This design was run with modified .lib files in place of the original ASAP7 PDK's. Gate delays, capacitances and power were changed (see the excerpt below), so these are not the results of the original ASAP7. The PDK's .lef, .gds and wire RC files are unchanged.

<file path="src/rtl/parity_pkg.sv">
// Shared types and constants for the sequenced parity indicator.
// Used by the scan controller and any lab top that drives the same RGB LED.
package parity_pkg;

    typedef enum logic [1:0] {
        IDLE  = 2'd0,
        SHIFT = 2'd1,
        SHOW  = 2'd2
    } scan_state_t;

    localparam int RGB_ODD  = 0;
    localparam int RGB_EVEN = 1;
    localparam int RGB_BUSY = 2;

    // LED pattern for a given controller state and last parity result.
    function automatic logic [2:0] rgb_code(input scan_state_t st, input logic par);
        logic [2:0] code;
        code = '0;
        case (st)
            SHIFT: code[RGB_BUSY] = 1'b1;
            SHOW: begin
                code[RGB_ODD]  = par;
                code[RGB_EVEN] = ~par;
            end
            default: code = '0;
        endcase
        return code;
    endfunction

endpackage

</file>
<file path="src/rtl/btn_debounce.sv">
// Push-button conditioner: multi-stage synchronizer, consecutive-stable-cycle
// debounce and a one-cycle pulse on each accepted press.
module btn_debounce #(
    parameter int SYNC_STAGES  = 2,
    parameter int DEBOUNCE_CYC = 1000000
) (
    input  logic clk,
    input  logic rst_n,
    input  logic btn_i,
    output logic level_o,
    output logic rise_o
);

    localparam int CNT_W = (DEBOUNCE_CYC > 1) ? $clog2(DEBOUNCE_CYC) : 1;
    localparam logic [CNT_W-1:0] CNT_LAST = CNT_W'(DEBOUNCE_CYC - 1);

    logic [SYNC_STAGES-1:0] sync_q;
    logic [CNT_W-1:0]       cnt_q;
    logic                   sync_bit;

    assign sync_bit = sync_q[SYNC_STAGES-1];

    // cnt_q counts consecutive cycles the synchronized input disagrees with
    // the accepted level; any agreement restarts the qualification.
    always_ff @(posedge clk or negedge rst_n) begin
        if (!rst_n) begin
            sync_q  <= '0;
            cnt_q   <= '0;
            level_o <= 1'b0;
            rise_o  <= 1'b0;
        end else begin
            sync_q <= {sync_q[SYNC_STAGES-2:0], btn_i};
            rise_o <= 1'b0;
            if (sync_bit == level_o) begin
                cnt_q <= '0;
            end else if (cnt_q == CNT_LAST) begin
                level_o <= sync_bit;
                rise_o  <= sync_bit;
                cnt_q   <= '0;
            end else begin
                cnt_q <= cnt_q + CNT_W'(1);
            end
        end
    end

endmodule

</file>
<file path="src/rtl/parity_scan_ctrl.sv">
// Button-started bit-serial parity scan of the switch word, result shown on
// the RGB LED for a fixed time.
//
//   state | meaning
//   IDLE  | LED off, waiting for a debounced press
//   SHIFT | busy LED, one switch bit folded into the accumulator per cycle
//   SHOW  | odd/even LED lit; a new press restarts the scan immediately
module parity_scan_ctrl
    import parity_pkg::*;
#(
    parameter int DATA_W       = 8,
    parameter int DEBOUNCE_CYC = 1000000,
    parameter int SHOW_CYC     = 50000000
) (
    input  logic              clk,
    input  logic              rst_n,
    input  logic [DATA_W-1:0] sw,
    input  logic              btn,
    output logic [2:0]        RGB0,
    output logic              parity_o,
    output logic              done_o
);

    localparam int BIT_W  = $clog2(DATA_W + 1);
    localparam int SHOW_W = $clog2(SHOW_CYC + 1);
    localparam logic [BIT_W-1:0]  BIT_LAST  = BIT_W'(DATA_W - 1);
    localparam logic [SHOW_W-1:0] SHOW_LAST = SHOW_W'(SHOW_CYC - 1);

    scan_state_t       state, state_next;
    logic [DATA_W-1:0] shreg;
    logic              acc;
    logic [BIT_W-1:0]  bitcnt;
    logic [SHOW_W-1:0] showcnt;
    logic              btn_level;
    logic              btn_rise;
    logic              start;
    logic              load;
    logic              finish;

    btn_debounce #(
        .SYNC_STAGES  (2),
        .DEBOUNCE_CYC (DEBOUNCE_CYC)
    ) u_btn (
        .clk     (clk),
        .rst_n   (rst_n),
        .btn_i   (btn),
        .level_o (btn_level),
        .rise_o  (btn_rise)
    );

    // rise_o is only ever high in the first cycle the new level reads 1.
    assign start = btn_rise & btn_level;

    always_ff @(posedge clk or negedge rst_n) begin
        if (!rst_n) begin
            state <= IDLE;
        end else begin
            state <= state_next;
        end
    end

    always_comb begin
        state_next = state;
        load       = 1'b0;
        finish     = 1'b0;
        case (state)
            IDLE: begin
                if (start) begin
                    state_next = SHIFT;
                    load       = 1'b1;
                end
            end
            SHIFT: begin
                if (bitcnt == BIT_LAST) begin
                    state_next = SHOW;
                    finish     = 1'b1;
                end
            end
            SHOW: begin
                if (start) begin
                    state_next = SHIFT;
                    load       = 1'b1;
                end else if (showcnt == SHOW_LAST) begin
                    state_next = IDLE;
                end
            end
            default: state_next = IDLE;
        endcase
    end

    // The last bit is folded in on the finishing edge, so the published parity
    // includes shreg[0] of the final SHIFT cycle.
    always_ff @(posedge clk or negedge rst_n) begin
        if (!rst_n) begin
            shreg    <= '0;
            acc      <= 1'b0;
            bitcnt   <= '0;
            showcnt  <= '0;
            parity_o <= 1'b0;
            done_o   <= 1'b0;
        end else begin
            done_o <= finish;
            if (load) begin
                shreg  <= sw;
                acc    <= 1'b0;
                bitcnt <= '0;
            end else if (state == SHIFT) begin
                acc    <= acc ^ shreg[0];
                shreg  <= shreg >> 1;
                bitcnt <= bitcnt + BIT_W'(1);
            end
            if (finish) begin
                parity_o <= acc ^ shreg[0];
                showcnt  <= '0;
            end else if (state == SHOW) begin
                showcnt <= showcnt + SHOW_W'(1);
            end
        end
    end

    assign RGB0 = rgb_code(state, parity_o);

endmodule

</file>
<file path="config.mk">
export PLATFORM = asap7
export DESIGN_NAME = parity_scan_ctrl
export DESIGN_NICKNAME = d
export VERILOG_FILES = /design/src/rtl/parity_pkg.sv /design/src/rtl/btn_debounce.sv /design/src/rtl/parity_scan_ctrl.sv
export SDC_FILE = /design/constraint.sdc
export NUM_CORES = 1
export LEC_CHECK = 0
export ABC_CLOCK_PERIOD_IN_PS = 550
export BUFFER_PORTS_ARGS = -buffer_cell BUFx2_ASAP7_75t_R
export CAP_MARGIN = 15
export CORE_MARGIN = 1
export CORE_UTILIZATION = 45
export CORNER = TC
export DETAILED_ROUTE_END_ITERATION = 10
export PLACE_DENSITY = 0.69
export SYNTH_ARGS = -nofsm -noshare
export SYNTH_HDL_FRONTEND = slang
export SYNTH_SLANG_ARGS = --single-unit
export TC_NLDM_LIB_FILES = /design/modified/asap7sc7p5t_AO_RVT_TT_nldm_211120.lib /design/modified/asap7sc7p5t_INVBUF_RVT_TT_nldm_220122.lib /design/modified/asap7sc7p5t_OA_RVT_TT_nldm_211120.lib /design/modified/asap7sc7p5t_SIMPLE_RVT_TT_nldm_211120.lib /design/modified/asap7sc7p5t_SEQ_RVT_TT_nldm_220123.lib
export TNS_END_PERCENT = 50
</file>
<file path="constraint.sdc">
# times in ps, capacitances in fF
create_clock -name clk -period 550 [get_ports clk]
set_input_delay 27.5 -clock clk [delete_from_list [all_inputs] [get_ports clk]]
set_output_delay 27.5 -clock clk [all_outputs]
set_load 2 [all_outputs]
</file>
<file path="asap7_excerpts/config.mk">
# From asap7/config.mk (excerpt)
# The design's config.mk overrides what is set with ?=.
export DONT_USE_CELLS          = *x1p*_ASAP7* *xp*_ASAP7*
export DONT_USE_CELLS          += SDF* ICG*
export IO_PLACER_H             ?= M4
export IO_PLACER_V             ?= M5
export PLACE_DENSITY ?= 0.60
export MIN_ROUTING_LAYER       ?= M2
export MIN_CLK_ROUTING_LAYER   ?= M4
export MAX_ROUTING_LAYER       ?= M7
</file>
<file path="asap7_excerpts/tech.lef">
# From asap7/lef/asap7_tech_1x_201209.lef (excerpt)
LAYER M1
  TYPE ROUTING ;
  DIRECTION VERTICAL ;
  PITCH 0.036 ;
  WIDTH 0.018 ;
END M1
LAYER M2
  TYPE ROUTING ;
  DIRECTION HORIZONTAL ;
  WIDTH 0.018 ;
  PITCH 0.045 0.036 ;
END M2
LAYER M3
  TYPE ROUTING ;
  DIRECTION VERTICAL ;
  PITCH 0.036 ;
  WIDTH 0.018 ;
END M3
LAYER M4
  TYPE ROUTING ;
  DIRECTION HORIZONTAL ;
  PITCH 0.048 ;
  WIDTH 0.024 ;
END M4
LAYER M5
  TYPE ROUTING ;
  DIRECTION VERTICAL ;
  PITCH 0.048 ;
  WIDTH 0.024 ;
END M5
LAYER M6
  TYPE ROUTING ;
  DIRECTION HORIZONTAL ;
  PITCH 0.064 ;
  WIDTH 0.032 ;
END M6
LAYER M7
  TYPE ROUTING ;
  DIRECTION VERTICAL ;
  PITCH 0.064 ;
  WIDTH 0.032 ;
  TYPE ROUTING ;
  DIRECTION VERTICAL ;
END M7
# From asap7/lef/asap7sc7p5t_28_R_1x_220121a.lef (excerpt)
SITE asap7sc7p5t
  CLASS CORE ;
  SIZE 0.054 BY 0.270 ;
END asap7sc7p5t
</file>
<file path="asap7_excerpts/setRC.tcl">
# From asap7/setRC.tcl (excerpt)
# kohm/um and fF/um, for estimates until the routed wires are extracted.
set_layer_rc -layer M2 -resistance 4.62311E-02 -capacitance 1.84542E-01
set_layer_rc -layer M3 -resistance 3.63251E-02 -capacitance 1.53955E-01
set_layer_rc -layer M4 -resistance 2.03083E-02 -capacitance 1.89434E-01
set_layer_rc -layer M5 -resistance 1.93005E-02 -capacitance 1.71593E-01
set_layer_rc -layer M6 -resistance 1.18619E-02 -capacitance 1.76146E-01
set_layer_rc -layer M7 -resistance 1.25311E-02 -capacitance 1.47030E-01
set_wire_rc -signal -resistance 3.23151E-02 -capacitance 1.73323E-01
set_wire_rc -clock -resistance 5.13971E-02 -capacitance 1.44549E-01
</file>
<file path="asap7_excerpts/modified/cells.lib">
/* modified .lib: these are not the original PDK's values */
/* An excerpt, not the whole library; the values are the modified ones that the flow read. It holds,
   for a selection of cell families, the type with the most instances after synthesis (run 1). It
   also covers part of the worst setup path after synthesis (run 1). Delay tables are given for some
   arcs of that path, cut to the rows and columns near its slews and loads. The other tables are
   samples, cut to their first index points. Units and nominal conditions, the same in each file,
   are given once. Everything else is left out. */
/* /design/modified/asap7sc7p5t_AO_RVT_TT_nldm_211120.lib (modified) */
library (asap7sc7p5t_AO_RVT_TT_nldm_211120) {
  delay_model : table_lookup;
  capacitive_load_unit (1,ff);
  leakage_power_unit : "1pW";
  time_unit : "1ps";
  voltage_unit : "1V";
  input_threshold_pct_fall : 50;
  input_threshold_pct_rise : 50;
  nom_voltage : 0.7;
  output_threshold_pct_fall : 50;
  output_threshold_pct_rise : 50;
  slew_lower_threshold_pct_fall : 10;
  slew_lower_threshold_pct_rise : 10;
  slew_upper_threshold_pct_fall : 90;
  slew_upper_threshold_pct_rise : 90;
  lu_table_template (delay_template_7x7_x1) {
    variable_1 : input_net_transition;
    variable_2 : total_output_net_capacitance;
  }
  cell (AO21x1_ASAP7_75t_R) {
    area : 0.08748;
    leakage_power () {
      value : 268.146;
    }
    pin (Y) {
      direction : output;
      function : "(A1 * A2) + (B)";
    }
    pin (A1) {
      direction : input;
      capacitance : 0.600507;
    }
    pin (A2) {
      direction : input;
      capacitance : 0.615622;
    }
    pin (B) {
      direction : input;
      capacitance : 0.616396;
    }
  }
  cell (AOI21x1_ASAP7_75t_R) {
    area : 0.11664;
    pin (Y) {
      direction : output;
      function : "(!A1 * !B) + (!A2 * !B)";
      timing () {
        related_pin : "A2";
        timing_sense : negative_unate;
        timing_type : combinational;
        cell_rise (delay_template_7x7_x1) {
          index_1 ("20, 40");
          index_2 ("0.36, 0.72, 1.44");
          values ( \
            "16.4592, 18.6335, 22.664", \
            "20.6901, 23.3328, 28.1901" \
          );
        }
      }
    }
    pin (A1) {
      direction : input;
      capacitance : 1.20152;
    }
    pin (A2) {
      direction : input;
      capacitance : 1.04035;
    }
    pin (B) {
      direction : input;
      capacitance : 1.22512;
    }
  }
}
/* /design/modified/asap7sc7p5t_INVBUF_RVT_TT_nldm_220122.lib (modified) */
library (asap7sc7p5t_INVBUF_RVT_TT_nldm_211120) {
  lu_table_template (delay_template_7x7_x1) {
    variable_1 : input_net_transition;
    variable_2 : total_output_net_capacitance;
  }
  cell (BUFx2_ASAP7_75t_R) {
    area : 0.0729;
    leakage_power () {
      value : 275.581;
    }
    pin (Y) {
      direction : output;
      function : "A";
    }
    pin (A) {
      direction : input;
      capacitance : 0.443452;
    }
  }
  cell (BUFx3_ASAP7_75t_R) {
    area : 0.08748;
    pin (Y) {
      direction : output;
      function : "A";
      timing () {
        related_pin : "A";
        timing_sense : positive_unate;
        timing_type : combinational;
        cell_fall (delay_template_7x7_x1) {
          index_1 ("20, 40, 80");
          index_2 ("2.88, 5.76");
          values ( \
            "24.7211, 28.5323", \
            "31.1688, 35.1063", \
            "40.0938, 44.261" \
          );
        }
      }
    }
    pin (A) {
      direction : input;
      capacitance : 0.52256;
    }
  }
  cell (INVx1_ASAP7_75t_R) {
    area : 0.04374;
    leakage_power () {
      value : 106.41;
    }
    pin (Y) {
      direction : output;
      function : "!A";
      timing () {
        related_pin : "A";
        timing_sense : negative_unate;
        timing_type : combinational;
        cell_rise (delay_template_7x7_x1) {
          index_1 ("5, 10");
          index_2 ("0.72, 1.44");
          values ( \
            "6.07829, 8.6603", \
            "7.65544, 10.222" \
          );
        }
      }
    }
    pin (A) {
      direction : input;
      capacitance : 0.557935;
    }
  }
}
/* /design/modified/asap7sc7p5t_OA_RVT_TT_nldm_211120.lib (modified) */
library (asap7sc7p5t_OA_RVT_TT_nldm_211120) {
  lu_table_template (delay_template_7x7_x1) {
    variable_1 : input_net_transition;
    variable_2 : total_output_net_capacitance;
  }
  cell (OAI21x1_ASAP7_75t_R) {
    area : 0.11664;
    leakage_power () {
      value : 257.756;
    }
    pin (Y) {
      direction : output;
      function : "(!A1 * !A2) + (!B)";
      timing () {
        related_pin : "A1";
        timing_sense : negative_unate;
        timing_type : combinational;
        cell_rise (delay_template_7x7_x1) {
          index_1 ("5, 10");
          index_2 ("0.72, 1.44");
          values ( \
            "9.09181, 11.5996", \
            "10.4268, 12.9598" \
          );
        }
      }
    }
    pin (A1) {
      direction : input;
      capacitance : 1.20139;
    }
    pin (A2) {
      direction : input;
      capacitance : 1.0287;
    }
    pin (B) {
      direction : input;
      capacitance : 1.35075;
    }
  }
}
/* /design/modified/asap7sc7p5t_SIMPLE_RVT_TT_nldm_211120.lib (modified) */
library (asap7sc7p5t_SIMPLE_RVT_TT_nldm_211120) {
  lu_table_template (delay_template_7x7_x1) {
    variable_1 : input_net_transition;
    variable_2 : total_output_net_capacitance;
  }
  power_lut_template (power_template_7x7_x1) {
    variable_1 : input_transition_time;
    variable_2 : total_output_net_capacitance;
  }
  cell (AND3x1_ASAP7_75t_R) {
    area : 0.08748;
    leakage_power () {
      value : 126.958;
    }
    pin (Y) {
      direction : output;
      function : "(A * B * C)";
      timing () {
        related_pin : "A";
        timing_sense : positive_unate;
        timing_type : combinational;
        cell_rise (delay_template_7x7_x1) {
          index_1 ("5, 10, 20");
          index_2 ("0.72, 1.44");
          values ( \
            "22.3413, 26.1993", \
            "23.663, 27.5693", \
            "26.5864, 30.3804" \
          );
        }
      }
      internal_power () {
        related_pin : "C";
        rise_power (power_template_7x7_x1) {
          index_1 ("5, 10, 20");
          index_2 ("0.72, 1.44, 2.88");
          values ( \
            "0.116341, 0.121416, 0.126871", \
            "0.112515, 0.117358, 0.122845", \
            "0.106875, 0.111269, 0.113995" \
          );
        }
      }
    }
    pin (A) {
      direction : input;
      capacitance : 0.631038;
    }
    pin (B) {
      direction : input;
      capacitance : 0.591726;
    }
    pin (C) {
      direction : input;
      capacitance : 0.59095;
    }
  }
  cell (NAND2x1_ASAP7_75t_R) {
    area : 0.08748;
    leakage_power () {
      value : 137.766;
    }
    pin (Y) {
      direction : output;
      function : "(!A) + (!B)";
      timing () {
        related_pin : "A";
        timing_sense : negative_unate;
        timing_type : combinational;
        cell_rise (delay_template_7x7_x1) {
          index_1 ("5, 10");
          index_2 ("0.72, 1.44");
          values ( \
            "11.2073, 14.4086", \
            "13.0599, 16.3663" \
          );
        }
      }
    }
    pin (A) {
      direction : input;
      capacitance : 0.980281;
    }
    pin (B) {
      direction : input;
      capacitance : 0.980428;
    }
  }
  cell (NOR2x1_ASAP7_75t_R) {
    area : 0.08748;
    leakage_power () {
      value : 119.812;
    }
    pin (Y) {
      direction : output;
      function : "(!A * !B)";
      timing () {
        related_pin : "A";
        timing_sense : negative_unate;
        timing_type : combinational;
        cell_rise (delay_template_7x7_x1) {
          index_1 ("5, 10");
          index_2 ("0.72, 1.44, 2.88");
          values ( \
            "12.6298, 16.4477, 23.9691", \
            "14.6759, 18.524, 26.0845" \
          );
        }
      }
      internal_power () {
        related_pin : "B";
        rise_power (power_template_7x7_x1) {
          index_1 ("5, 10, 20");
          index_2 ("0.72, 1.44");
          values ( \
            "0.248608, 0.253481", \
            "0.240727, 0.248224", \
            "0.235315, 0.23931" \
          );
        }
      }
    }
    pin (A) {
      direction : input;
      capacitance : 0.921251;
    }
    pin (B) {
      direction : input;
      capacitance : 0.935806;
    }
  }
  cell (OR3x1_ASAP7_75t_R) {
    area : 0.08748;
    leakage_power () {
      value : 186.706;
    }
    pin (Y) {
      direction : output;
      function : "(A) + (B) + (C)";
      timing () {
        related_pin : "B";
        timing_sense : positive_unate;
        timing_type : combinational;
        cell_fall (delay_template_7x7_x1) {
          index_1 ("10, 20");
          index_2 ("0.72, 1.44, 2.88");
          values ( \
            "38.5703, 43.4109, 51.4269", \
            "41.8042, 46.6468, 54.6583" \
          );
        }
      }
    }
    pin (A) {
      direction : input;
      capacitance : 0.414056;
    }
    pin (B) {
      direction : input;
      capacitance : 0.387143;
    }
    pin (C) {
      direction : input;
      capacitance : 0.387344;
    }
  }
  cell (OR5x1_ASAP7_75t_R) {
    area : 0.11664;
    pin (Y) {
      direction : output;
      function : "(A) + (B) + (C) + (D) + (E)";
      timing () {
        related_pin : "E";
        timing_sense : positive_unate;
        timing_type : combinational;
        cell_fall (delay_template_7x7_x1) {
          index_1 ("20, 40, 80, 160");
          index_2 ("0.72, 1.44, 2.88");
          values ( \
            "65.36, 71.4702, 81.2981", \
            "69.7213, 75.85, 85.664", \
            "76.265, 82.5071, 92.4581", \
            "84.6684, 91.1978, 101.445" \
          );
        }
      }
    }
    pin (A) {
      direction : input;
      capacitance : 0.361663;
    }
    pin (B) {
      direction : input;
      capacitance : 0.328767;
    }
    pin (C) {
      direction : input;
      capacitance : 0.327604;
    }
    pin (D) {
      direction : input;
      capacitance : 0.328045;
    }
    pin (E) {
      direction : input;
      capacitance : 0.354161;
    }
  }
  cell (TIEHIx1_ASAP7_75t_R) {
    area : 0.04374;
    leakage_power () {
      value : 1.31525;
    }
    pin (H) {
      direction : output;
      function : "1";
    }
  }
  cell (XNOR2x2_ASAP7_75t_R) {
    area : 0.16038;
    leakage_power () {
      value : 544.035;
    }
    pin (Y) {
      direction : output;
      function : "(A * B) + (!A * !B)";
      timing () {
        related_pin : "A";
        timing_sense : positive_unate;
        timing_type : combinational;
        when : "B";
        cell_rise (delay_template_7x7_x1) {
          index_1 ("5, 10");
          index_2 ("1.44, 2.88");
          values ( \
            "31.2817, 36.561", \
            "32.9311, 38.2096" \
          );
        }
      }
    }
    pin (A) {
      direction : input;
      capacitance : 0.710038;
    }
    pin (B) {
      direction : input;
      capacitance : 0.686454;
    }
  }
}
/* /design/modified/asap7sc7p5t_SEQ_RVT_TT_nldm_220123.lib (modified) */
library (asap7sc7p5t_SEQ_RVT_TT_nldm_220123) {
  lu_table_template (delay_template_7x7) {
    variable_1 : input_net_transition;
    variable_2 : total_output_net_capacitance;
  }
  power_lut_template (passive_power_template_7x1) {
    variable_1 : input_transition_time;
  }
  cell (DFFASRHQNx1_ASAP7_75t_R) {
    area : 0.37908;
    leakage_power () {
      value : 406.863;
    }
    pin (QN) {
      direction : output;
      function : "IQN";
      timing () {
        related_pin : "CLK";
        timing_sense : non_unate;
        timing_type : rising_edge;
        cell_fall (delay_template_7x7) {
          index_1 ("5, 10");
          index_2 ("2.88, 5.76");
          values ( \
            "110.907, 133.065", \
            "113.76, 135.918" \
          );
        }
      }
    }
    pin (CLK) {
      direction : input;
      capacitance : 0.425867;
      internal_power () {
        when : "(!D * !RESETN * !SETN * !QN)";
        rise_power (passive_power_template_7x1) {
          index_1 ("5, 10, 20");
          values ( \
            "0.178899, 0.176952, 0.173683" \
          );
        }
      }
    }
    pin (D) {
      direction : input;
      capacitance : 0.516745;
    }
    pin (RESETN) {
      direction : input;
      capacitance : 0.680607;
    }
    pin (SETN) {
      direction : input;
      capacitance : 0.993094;
    }
    ff (IQN,IQNN) {
      clear : "!SETN";
      clocked_on : "CLK";
      next_state : "!D";
      preset : "!RESETN";
    }
  }
}
</file>
(results with the modified .lib)
* Cells and area after synthesis (run 1), for the excerpt's cell types
** Cells by type
- DFFASRHQNx1 :: count 67, area 25.398 µm²
- INVx1 :: count 40, area 1.750 µm²
- AND3x1 :: count 34, area 2.974 µm²
- NOR2x1 :: count 29, area 2.537 µm²
- AO21x1 :: count 28, area 2.449 µm²
- OR3x1 :: count 24, area 2.100 µm²
- BUFx2 :: count 24, area 1.750 µm²
- NAND2x1 :: count 15, area 1.312 µm²
- OAI21x1 :: count 14, area 1.633 µm²
- OR5x1 :: count 10, area 1.166 µm²
- BUFx3 :: count 6, area 0.525 µm²
- AOI21x1 :: count 5, area 0.583 µm²
- XNOR2x2 :: count 4, area 0.642 µm²
- TIEHIx1 :: count 1, area 0.044 µm²
- types not in the excerpt (21) :: count 111, area 12.845 µm²
- all cells :: count 412, area 57.708 µm²

* Slew, load and delay along the worst setup path after synthesis (run 1)
OpenSTA, ideal clock, no wires.
** Start of the path
- Path type :: register to register
- Launch clock arrival :: 0.0 ps
** Arc by arc
- DFFASRHQNx1 :: timing arc CLK -> QN, transitions rise -> fall, slew at the input 0.0 ps, load capacitance 3.11 fF, arc delay 109.8 ps
- OR5x1 :: timing arc E -> Y, transitions fall -> fall, slew at the input 65.3 ps, load capacitance 0.52 fF, arc delay 72.2 ps
- BUFx3 :: timing arc A -> Y, transitions fall -> fall, slew at the input 20.5 ps, load capacitance 5.17 fF, arc delay 27.9 ps
- OR3x1 :: timing arc B -> Y, transitions fall -> fall, slew at the input 16.6 ps, load capacitance 1.19 fF, arc delay 43.9 ps
- OR5x1 :: timing arc E -> Y, transitions fall -> fall, slew at the input 20.8 ps, load capacitance 1.61 fF, arc delay 72.8 ps
- AOI21x1 :: timing arc A2 -> Y, transitions fall -> rise, slew at the input 31.9 ps, load capacitance 0.52 fF, arc delay 20.1 ps
** At the end point
- Arrival time :: 346.6 ps
- Data required time :: 505.7 ps
- Path slack :: 159.1 ps

(results with the modified .lib)
==> reports/qor.yml, run 1 <==
placement:
  globalplace.congestion: 0.525
  dp_hpwl_um: 711
  io_buffers: 15
floorplan:
  design.core.area_um2: 125
  io_pins: 16
  fp.dieH_um: 13.3
  fp.dieW_um: 13.3
  row_count: 41
  initial_core_util_pct: 46.2
  die_area_um2: 178
setup_path:
  crit_type: "reg -> out"
  reg2reg_depth: 4
  critPathSlowestCell: "DFFASRHQNx1"
  startpoint_type: "flop"
  ff2ff_setup_slack_ps: 78
  crit_top_cell: "INVx1"
  path_max_fanout: 14
  worstPathArrival_ps: 458
  slowest_delay_ps: 156
  r2r_end: "u_btn.cnt_q[15]$_DFF_PN0_"
  rr_startpoint: "u_btn.cnt_q[0]$_DFF_PN0_"
  required_ps: 523
  path_cells: "INVx1 > NAND2x1 > INVx1 > BUFx2"
  end_kind: "output port"
sta:
  drv_slew: 0
  fin_crit_ps: 485
  min_period_over_period_pct: 88.3
  rsz0062_at_grt: "no"
  fin_worst_skew_ps: 4.27
  fmaxAchievable_mhz: 2060
  fin_hold_ws_ps: 12.4
  worstMarginPinSlew_ps: 193
  slew_headroom_pct: 39.7
  fin_setup_tns_ps: 0
  hold_violations: 0
  setup_viol: 0
status:
  status: "finished, final reports clean"
drt:
  wl_m4_um: 86
  wl_um: 1070
  drt_first_pass_iters: 3
  drc: 0
  via_per_inst: 7.18
  avgRoutedWirePerCell_um: 1.82
  m3_length_um: 547
  vias: 4210
  antenna_left: 0
  drt-m2-wl_um: 404
  drt-initial-drc-count: 64
  highest_layer: "M5"
pwr:
  internal_power_mw: 0.0983
  clockPowerShare_pct: 58.0
  p_sw_share_pct: 39.4
  ir_drop_mv: 2.17
  power_frac_seq_pct: 34.0
  p_leak_nw: 78.9
  power.total_mw: 0.162
  power-per-cell-area_nw_per_um2: 2490
  pwr-share-comb_pct: 8.0
  switchingPower_mw: 0.0638
synth:
  synth_top_area_share_pct: 44.0
  synth_seq_cells: 67
  synth_area_per_cell_um2: 0.140
  yosysWarnings: 1
  syn_inst: 412
  synth_area_leaders: "DFFASRHQNx1, AND3x1, NOR2x1"
  ys_types: 35
  netlist_area_um2: 57.7
  yosysSeqAreaShare_pct: 44.0
  synth_top_cell_by_area: "DFFASRHQNx1"
cells_and_area:
  nFillCells: 629
  seq_area_um2: 25.4
  diodes: 0
  syn2layout_area_growth_pct: 12.7
  nets: 510
  utilization_pct: 52.0
  drive_gt1_share_pct: 21.2
  mostFrequentLayoutCells: "DFFASRHQNx1, TIEHIx1, INVx1, BUFx2, AND3x1"
  multi_input_area_um2: 27.7
run:
  drv_cap: 0
hold_path:
  hold_start: "sw[0]"
  min_delay_path_depth: 5
  hold_end: "shreg[0]$_DFFE_PN0P_"
  hold_class: "in -> reg"
grt:
  grt_pass1_vias: 3805
  grt_use_total_pct: 7.53
  grt_start_max_net_pins: 68
  grt_pass1_wl_um: 1750
  gr-total-overflow: 0
clock_network:
  clockBufferDepth: 2
  htree_num_levels: 3
  clk_latency_ps: 64
  clk_pin_slew_ps: 24
  cts_tree: "done"
  numCtsBuffers: 9
  cts-root-buf: "BUFx4"
  clock-sinks: 67
  cts_resized: 0
[flip-flops by register name (all words and copies together), names as in the netlist]
name and cells:
showcnt 26, state 2, u_btn.cnt_q 20, u_btn.sync_q 2, parity_o 1, acc 1, shreg 8, u_btn.rise_o 1
done_o 1, u_btn.level_o 1, bitcnt 4
[cell usage after synthesis]
master       count
BUFx2           24
DFFASRHQNx1     67
XNOR2x2          4
AOI22x1          1
AND5x1          14
AO21x2           2
AO31x2           3
OR2x4            1
AND4x1          13
OAI22x1          1
BUFx4f           1
AOI211x1         2
AND3x1          34
NOR3x1           6
OR4x2            2
OA31x2           1
BUFx3            6
OA211x2          3
OR2x2           13
OAI21x1         14
BUFx6f           3
AND2x2          10
NOR2x1          29
OA21x2           6
OR5x1           10
XOR2x2           2
AO221x1          3
TIEHIx1          1
INVx1           40
XNOR2x1          1
OR4x1           23
NAND2x1         15
AO21x1          28
OR3x1           24
AOI21x1          5
[stage by stage]
stage                     area [µm²]  std cells  worst slack, ps
final                           65.0        586             64.6
after global routing            65.0        586             38.5
after detailed placement        61.9        548             75.7
after CTS                       65.0        586             66.5
after global placement          61.9        548             81.8
after floorplan                 60.6        478              159
[worst max path at each step]
stage,start,end
after floorplan,u_btn.cnt_q[0]$_DFF_PN0_,u_btn.cnt_q[15]$_DFF_PN0_
after global placement,u_btn.cnt_q[0]$_DFF_PN0_,u_btn.cnt_q[15]$_DFF_PN0_
after detailed placement,u_btn.cnt_q[0]$_DFF_PN0_,u_btn.cnt_q[15]$_DFF_PN0_
after CTS,state[0]$_DFFE_PN0P_,RGB0[2]
after global routing,state[0]$_DFFE_PN0P_,RGB0[2]
final,state[0]$_DFFE_PN0P_,RGB0[2]
[layer usage]
layer  global-route usage [%]  vias to the layer above
M5                       2.81                        0
M3                       15.2                      252
M2                       17.2                     2362
M7                          0                        -
M6                          0                        0
M1                          -                     1567
M4                       1.75                       29
[worst max-delay path, delay by kind of cell, from the launching register on]
| kind | cells | cell delay (ps) |
|---|---|---|
| and+or+nand+nor | 1 | 90 |
| DFF | 1 | 156 |
| buffers and inverters | 3 | 144 |
[kinds of logic (layout without fill, tap and decap cells)]
logic type                Yosys count  in the layout  synth area share [%]
and+or+nand+nor                   194            194                  32.4
buffers and inverters              74            100                  7.93
AOI/OAI and AO/OA                  69             69                  13.6
DFF                                67             67                  44.0
xor gates and xnor gates            7              7                  1.97
other                               1             67                0.0758
[power by group through the flow]
| stage | Clock, mW | Combinational (mW) | Sequential [mW] |
|---|---|---|---|
| after floorplan | 0 | 0.00590 | 0.0568 |
| after global placement | 0 | 0.0100 | 0.0569 |
| after detailed placement | 0 | 0.0100 | 0.0570 |
| after CTS | 0.0952 | 0.0128 | 0.0552 |
| after global routing | 0.101 | 0.0140 | 0.0552 |
| final | 0.0940 | 0.0130 | 0.0552 |
[final cells by class]
class                           count  share of cell area, %
Timing Repair Buffer               44                   5.09
Sequential cell                    67                   39.1
Tap cell                           82                   3.68
Tie cell                           67                   4.51
Clock inverter                      7                  0.987
Multi-Input combinational cell    270                   42.6
Inverter                           40                   2.69
Clock buffer                        9                   1.41
[timing repair]
item	in CTS	in global routing
setup buffers	0	0
setup endpoints to repair	0	0
hold endpoints to repair	76	0
hold buffers	22	0
Note: power is estimated with default switching activity, not from simulation.
==> inputs of run 2 (changes only) <==
Settings changed: CORE_UTILIZATION 45 to 55, PLACE_DENSITY 0.69 to 0.8.
(results with the modified .lib)
==> reports/qor.yml, run 2 (synthesized netlist as in run 1, its figures left out) <==
grt:
  grt_use_m2_pct: 20.2
  grtUsagem4_pct: 1.79
  grt-busiest-layer: "M2"
  grt_use_total_pct: 8.89
  m3_usage_pct: 18.6
  grt_pass1_vias: 3751
  grt_start_max_net_pins: 68
  gr-total-overflow: 0
  grt_pass1_wl_um: 1750
setup_path:
  path_cells: "OR4x1 > OR3x1 > OR5x1 > AO21x1"
  path_max_fanout: 13
  r2r_end: "showcnt[21]$_DFFE_PN0P_"
  end_kind: "flop"
  cpLargestDelayFamily: "simple AND/OR/NAND/NOR gates"
  critPathSlowestCell: "DFFASRHQNx1"
  worstPathArrival_ps: 515
  crit_type: "reg -> reg"
  rr_startpoint: "showcnt[1]$_DFFE_PN0P_"
  path_buf_inv: 0
  slowest_delay_ps: 138
  ff2ff_setup_slack_ps: 92
  required_ps: 608
  reg2reg_depth: 4
  startpoint_type: "flop"
clock_network:
  clockBufferDepth: 2
  cts_setup_buffers: 0
  clock-sinks: 67
  numCtsBuffers: 9
  clk_pin_slew_ps: 31
  hold_buffers: 22
  cts_resized: 0
  cts_tree: "done"
  clk_latency_ps: 61
  cts-root-buf: "BUFx2"
  htree_num_levels: 3
placement:
  post-place-cells: 541
  io_buffers: 15
  globalplace.congestion: 0.545
  dp_hpwl_um: 709
  dpl_cell_area_um2: 61.7
sta:
  setup_viol: 0
  rsz0062_at_grt: "no"
  min_period_over_period_pct: 83.2
  worstMarginPinSlew_ps: 191
  hold_violations: 0
  fin_worst_skew_ps: 5.89
  fin_setup_tns_ps: 0
  slew_headroom_pct: 40.4
  fin_crit_ps: 458
  drv_slew: 0
  fmaxAchievable_mhz: 2190
floorplan:
  fp.dieH_um: 12.2
  die_area_um2: 150
  row_count: 37
  initial_core_util_pct: 56.6
  design.core.area_um2: 102
  fp.dieW_um: 12.2
  io_pins: 16
status:
  status: "finished, final reports clean"
pwr:
  power-per-cell-area_nw_per_um2: 2220
  ir_drop_mv: 0.861
  power_frac_seq_pct: 38.4
  clockPowerShare_pct: 52.5
  switchingPower_mw: 0.0544
  internal_power_mw: 0.0889
  p_leak_nw: 77.8
  p_sw_share_pct: 37.9
  pwr-share-comb_pct: 9.1
  power.total_mw: 0.143
run:
  drv_cap: 0
drt:
  drt-initial-drc-count: 131
  antenna_left: 0
  drt_first_pass_iters: 3
  via_per_inst: 7.22
  vias: 4180
  drc: 0
  avgRoutedWirePerCell_um: 1.83
  wl_um: 1060
cells_and_area:
  regMostFlops: "showcnt"
  diodes: 0
  fin_cells: 579
  reg_top3: "showcnt x26, u_btn.cnt_q x20, shreg x8"
  fin_area_um2: 64.5
  nFillCells: 499
  syn2layout_area_growth_pct: 11.7
  nets: 511
  mostFrequentLayoutCells: "DFFASRHQNx1, TIEHIx1, BUFx2, INVx1, AND3x1"
  drive_gt1_share_pct: 21.4
  utilization_pct: 63.2
  largest_reg_flops: 26
hold_path:
  hold_class: "in -> async"
## run 2: changes by cell type in the layout (fill, tap and decap cells not counted), sizes merged
cell	delta
INV	-5
BUF	+6
## run 2: metal layers
metal / wire, µm / vias to the layer above
M7: 0 / -
M6: 0 / 0
M5: 25 / 0
M4: 98 / 31
M3: 568 / 266
M2: 366 / 2313
M1: - / 1570
## run 2: worst max path at each step
| stage | start | end | cells past startpoint |
|---|---|---|---|
| after floorplan | u_btn.cnt_q[0]$_DFF_PN0_ | u_btn.cnt_q[15]$_DFF_PN0_ | 5 |
| after global placement | showcnt[1]$_DFFE_PN0P_ | showcnt[22]$_DFFE_PN0P_ | 4 |
| after detailed placement | u_btn.cnt_q[0]$_DFF_PN0_ | u_btn.cnt_q[15]$_DFF_PN0_ | 5 |
| after CTS | showcnt[1]$_DFFE_PN0P_ | showcnt[21]$_DFFE_PN0P_ | 4 |
| after global routing | showcnt[1]$_DFFE_PN0P_ | showcnt[21]$_DFFE_PN0P_ | 4 |
| final | showcnt[1]$_DFFE_PN0P_ | showcnt[21]$_DFFE_PN0P_ | 4 |
## run 2: stage by stage
stage,worst slack [ps],hold slack [ps]
after CTS,94.8,8.60
after detailed placement,99.9,27.1
after floorplan,159,-7.42
after global routing,80.5,2.52
final,92.4,9.69
after global placement,107,27.2
## run 2: worst reg2reg max path, stage delays in order (launching register included)
cell,delay (ps)
DFFASRHQNx1,138
OR4x1,103
OR3x1,100
OR5x1,82
AO21x1,32
## run 2: cell type report
| class | count | area (µm²) | area share (%) |
|---|---|---|---|
| Inverter | 40 | 1.75 | 2.71 |
| Clock inverter | 2 | 0.146 | 0.226 |
| Tie cell | 67 | 2.93 | 4.54 |
| Timing Repair Buffer | 45 | 3.40 | 5.27 |
| Sequential cell | 67 | 25.4 | 39.4 |
| Tap cell | 74 | 2.16 | 3.35 |
| Multi-Input combinational cell | 270 | 27.7 | 42.9 |
| Clock buffer | 14 | 1.02 | 1.58 |
## run 2: power groups by stage
stage	registers, mW	logic [mW]	clock network (mW)
after floorplan	0.0568	0.00590	0
after global placement	0.0569	0.00993	0
after detailed placement	0.0570	0.00999	0
after CTS	0.0550	0.0128	0.0760
after global routing	0.0551	0.0139	0.0809
final	0.0550	0.0131	0.0752
==> inputs of run 3 (changes only) <==
Settings changed: ABC_AREA from default to 1, ABC_CLOCK_PERIOD_IN_PS 550 to 390, PLACE_DENSITY 0.8 to 0.83.
Clock period 550 ps to 390 ps, I/O delays scaled along.
(results with the modified .lib)
==> reports/qor.yml, run 3 <==
grt:
  grt_use_total_pct: 8.22
  grt_pass1_wl_um: 1760
  grt_pass1_vias: 3989
  grt_start_max_net_pins: 68
  gr-total-overflow: 0
placement:
  dp_hpwl_um: 766
  globalplace.congestion: 0.546
  io_buffers: 15
  post-place-cells: 633
cells_and_area:
  fin_cells: 665
  diodes: 0
  largest_reg_flops: 26
  layout_commonest_cell: "INVx1"
  syn2layout_area_growth_pct: 13.6
  utilization_pct: 63.5
  mostFrequentLayoutCells: "INVx1, DFFASRHQNx1, TIEHIx1, NAND2x1, OAI21x1"
  nets: 595
  reg_top3: "showcnt x26, u_btn.cnt_q x20, shreg x8"
  drive_gt1_share_pct: 21.1
  regMostFlops: "showcnt"
sta:
  hold_violations: 0
  fin_worst_skew_ps: 7.63
  slew_headroom_pct: 34.5
  setup_viol: 0
  rsz0062_at_grt: "no"
  drv_slew: 0
  worstMarginPinSlew_ps: 210
  fin_crit_ps: 378
  fin_setup_tns_ps: 0
  min_period_over_period_pct: 97.0
  fmaxAchievable_mhz: 2640
synth:
  synth_compound_area_share_pct: 14.0
  yosysWarnings: 1
  yosysSeqAreaShare_pct: 40.8
  synth_top_cell_by_area: "DFFASRHQNx1"
  yosys-top-cells-count: "INVx1, DFFASRHQNx1, NAND2x1, OAI21x1"
  synthAdderAreaFrac_pct: 0
  synth_area_leaders: "DFFASRHQNx1, OAI21x1, NAND2x1"
  syn_inst: 477
  synth_xor_xnor_area_share_pct: 1.03
  ys_types: 35
  synth_area_per_cell_um2: 0.131
  synth_comb_area_leader: "simple AND/OR/NAND/NOR gates"
  netlist_area_um2: 62.3
  synth_top_area_share_pct: 40.8
  synth_most_common_cell: "INVx1"
  async_flop_share_pct: 100
  synth_seq_cells: 67
  synth-simple-area-share_pct: 34.6
  ys.flop_type: "DFFASRHQNx1"
floorplan:
  design.core.area_um2: 111
  fp.dieW_um: 12.6
  row_count: 39
  io_pins: 16
  die_area_um2: 160
  initial_core_util_pct: 55.9
  fp.dieH_um: 12.6
clock_network:
  cts_resized: 0
  cts_tree: "done"
  htree_num_levels: 3
  clockBufferDepth: 2
  numCtsBuffers: 9
  clk_pin_slew_ps: 35
  clk_latency_ps: 64
  clock-sinks: 67
  cts-root-buf: "BUFx2"
drt:
  vias: 4186
  drt_first_pass_iters: 4
  wl_um: 1020
  drc: 0
  antenna_left: 0
  via_per_inst: 6.29
  avgRoutedWirePerCell_um: 1.53
  drt-initial-drc-count: 61
pwr:
  ir_drop_mv: 1.25
  power-per-cell-area_nw_per_um2: 2720
  p_leak_nw: 85.9
setup_path:
  path_max_fanout: 7
  end_kind: "flop"
  crit_top_cell: "NOR2x2"
  slowest_delay_ps: 130
  required_ps: 430
  crit_type: "reg -> reg"
  path_cells: "NOR2x2 > NAND2x2 > NOR2x2 > NAND3x2 > INVx3 > NAND2x1 > OAI21x1 > INVx2"
  cpLargestDelayFamily: "simple AND/OR/NAND/NOR gates"
  startpoint_type: "flop"
  worstPathArrival_ps: 419
  critPathSlowestCell: "DFFASRHQNx1"
  path_buf_inv: 2
run:
  drv_cap: 0
hold_path:
  hold_class: "in -> async"
status:
  status: "finished, final reports clean"
## run 3: changes by cell type after synthesis, sizes merged, moves of 12 or more
cell and delta:
BUF -17, OR2 -13, OR4 -23, NOR2 +14
OR3 -17, NAND3 +24, OAI21 +27, INV +62
AND2 +18, AND5 -13, AO21 -12, NAND2 +40
## run 3: metrics by stage
| stage | area (µm²) | hold WS, ps | worst slack, ps | total power, mW |
|---|---|---|---|---|
| finish | 70.8 | 0.959 | 11.8 | 0.192 |
| global placement | 68.4 | 19.0 | 21.5 | 0.0933 |
| floorplan | 65.2 | -15.4 | 34.2 | 0.0870 |
| detailed placement | 68.4 | 19.0 | 11.5 | 0.0935 |
| CTS | 70.5 | 0.450 | 12.2 | 0.192 |
| global route | 70.8 | 3.60 | 5.97 | 0.201 |
## run 3: cell families after synthesis
| logic type | Yosys count |
|---|---|
| buffers and inverters | 119 |
| other | 1 |
| xor gates and xnor gates | 4 |
| and+or+nand+nor | 209 |
| DFF | 67 |
| AOI/OAI and AO/OA | 77 |
## run 3: worst min-delay path, cell delays in order
cell,delay (ps)
BUFx2,13
BUFx2,16
BUFx2,16
BUFx3,70
## run 3: routing by layer
layer  track usage, %  wire length, µm  part of all wire [%]  vias up
M1                  -                -                     -     1639
M2               19.1              372                    36     2292
M3               17.0              526                    52      236
M4               2.10              106                    10       19
M5               2.01               14                   1.4        0
M6                  0                0                     0        0
M7                  0                0                     0        -
## run 3: path summary, 6_finish.rpt
check,startpoint,endpoint,slack (ps),cells past startpoint
min in group clk,btn,u_btn.sync_q[0]$_DFF_PN0_,9,5
setup / recovery,showcnt[1]$_DFFE_PN0P_,showcnt[18]$_DFFE_PN0P_,12,8
hold reg to reg,u_btn.sync_q[0]$_DFF_PN0_,u_btn.sync_q[1]$_DFF_PN0_,71,1
setup reg to reg,showcnt[1]$_DFFE_PN0P_,showcnt[18]$_DFFE_PN0P_,12,8
hold / removal,rst_n,u_btn.cnt_q[18]$_DFF_PN0_,1,4
max in group asynchronous,rst_n,u_btn.rise_o$_DFF_PN0_,328,4
## run 3: repair_timing
action	in CTS	in global routing
setup endpoints to repair	0	1
setup buffers	0	2
hold endpoints to repair	74	2
hold buffers	14	2
## run 3: power by group
part	switching (mW)	internal [mW]	leakage (nW)	total, mW
registers	0.000969	0.0748	13.4	0.0758
clock network	0.0681	0.0306	2.09	0.0987
logic	0.0120	0.00587	70.4	0.0180
total	0.0811	0.111	85.9	0.192
## run 3: area by class of cell
| class | instances | area, µm² |
|---|---|---|
| Clock buffer | 9 | 0.656 |
| Clock inverter | 5 | 0.379 |
| Fill cell | 555 | 40.7 |
| Inverter | 102 | 4.55 |
| Multi-Input combinational cell | 290 | 30.9 |
| Sequential cell | 67 | 25.4 |
| Tap cell | 78 | 2.27 |
| Tie cell | 67 | 2.93 |
| Timing Repair Buffer | 47 | 3.72 |
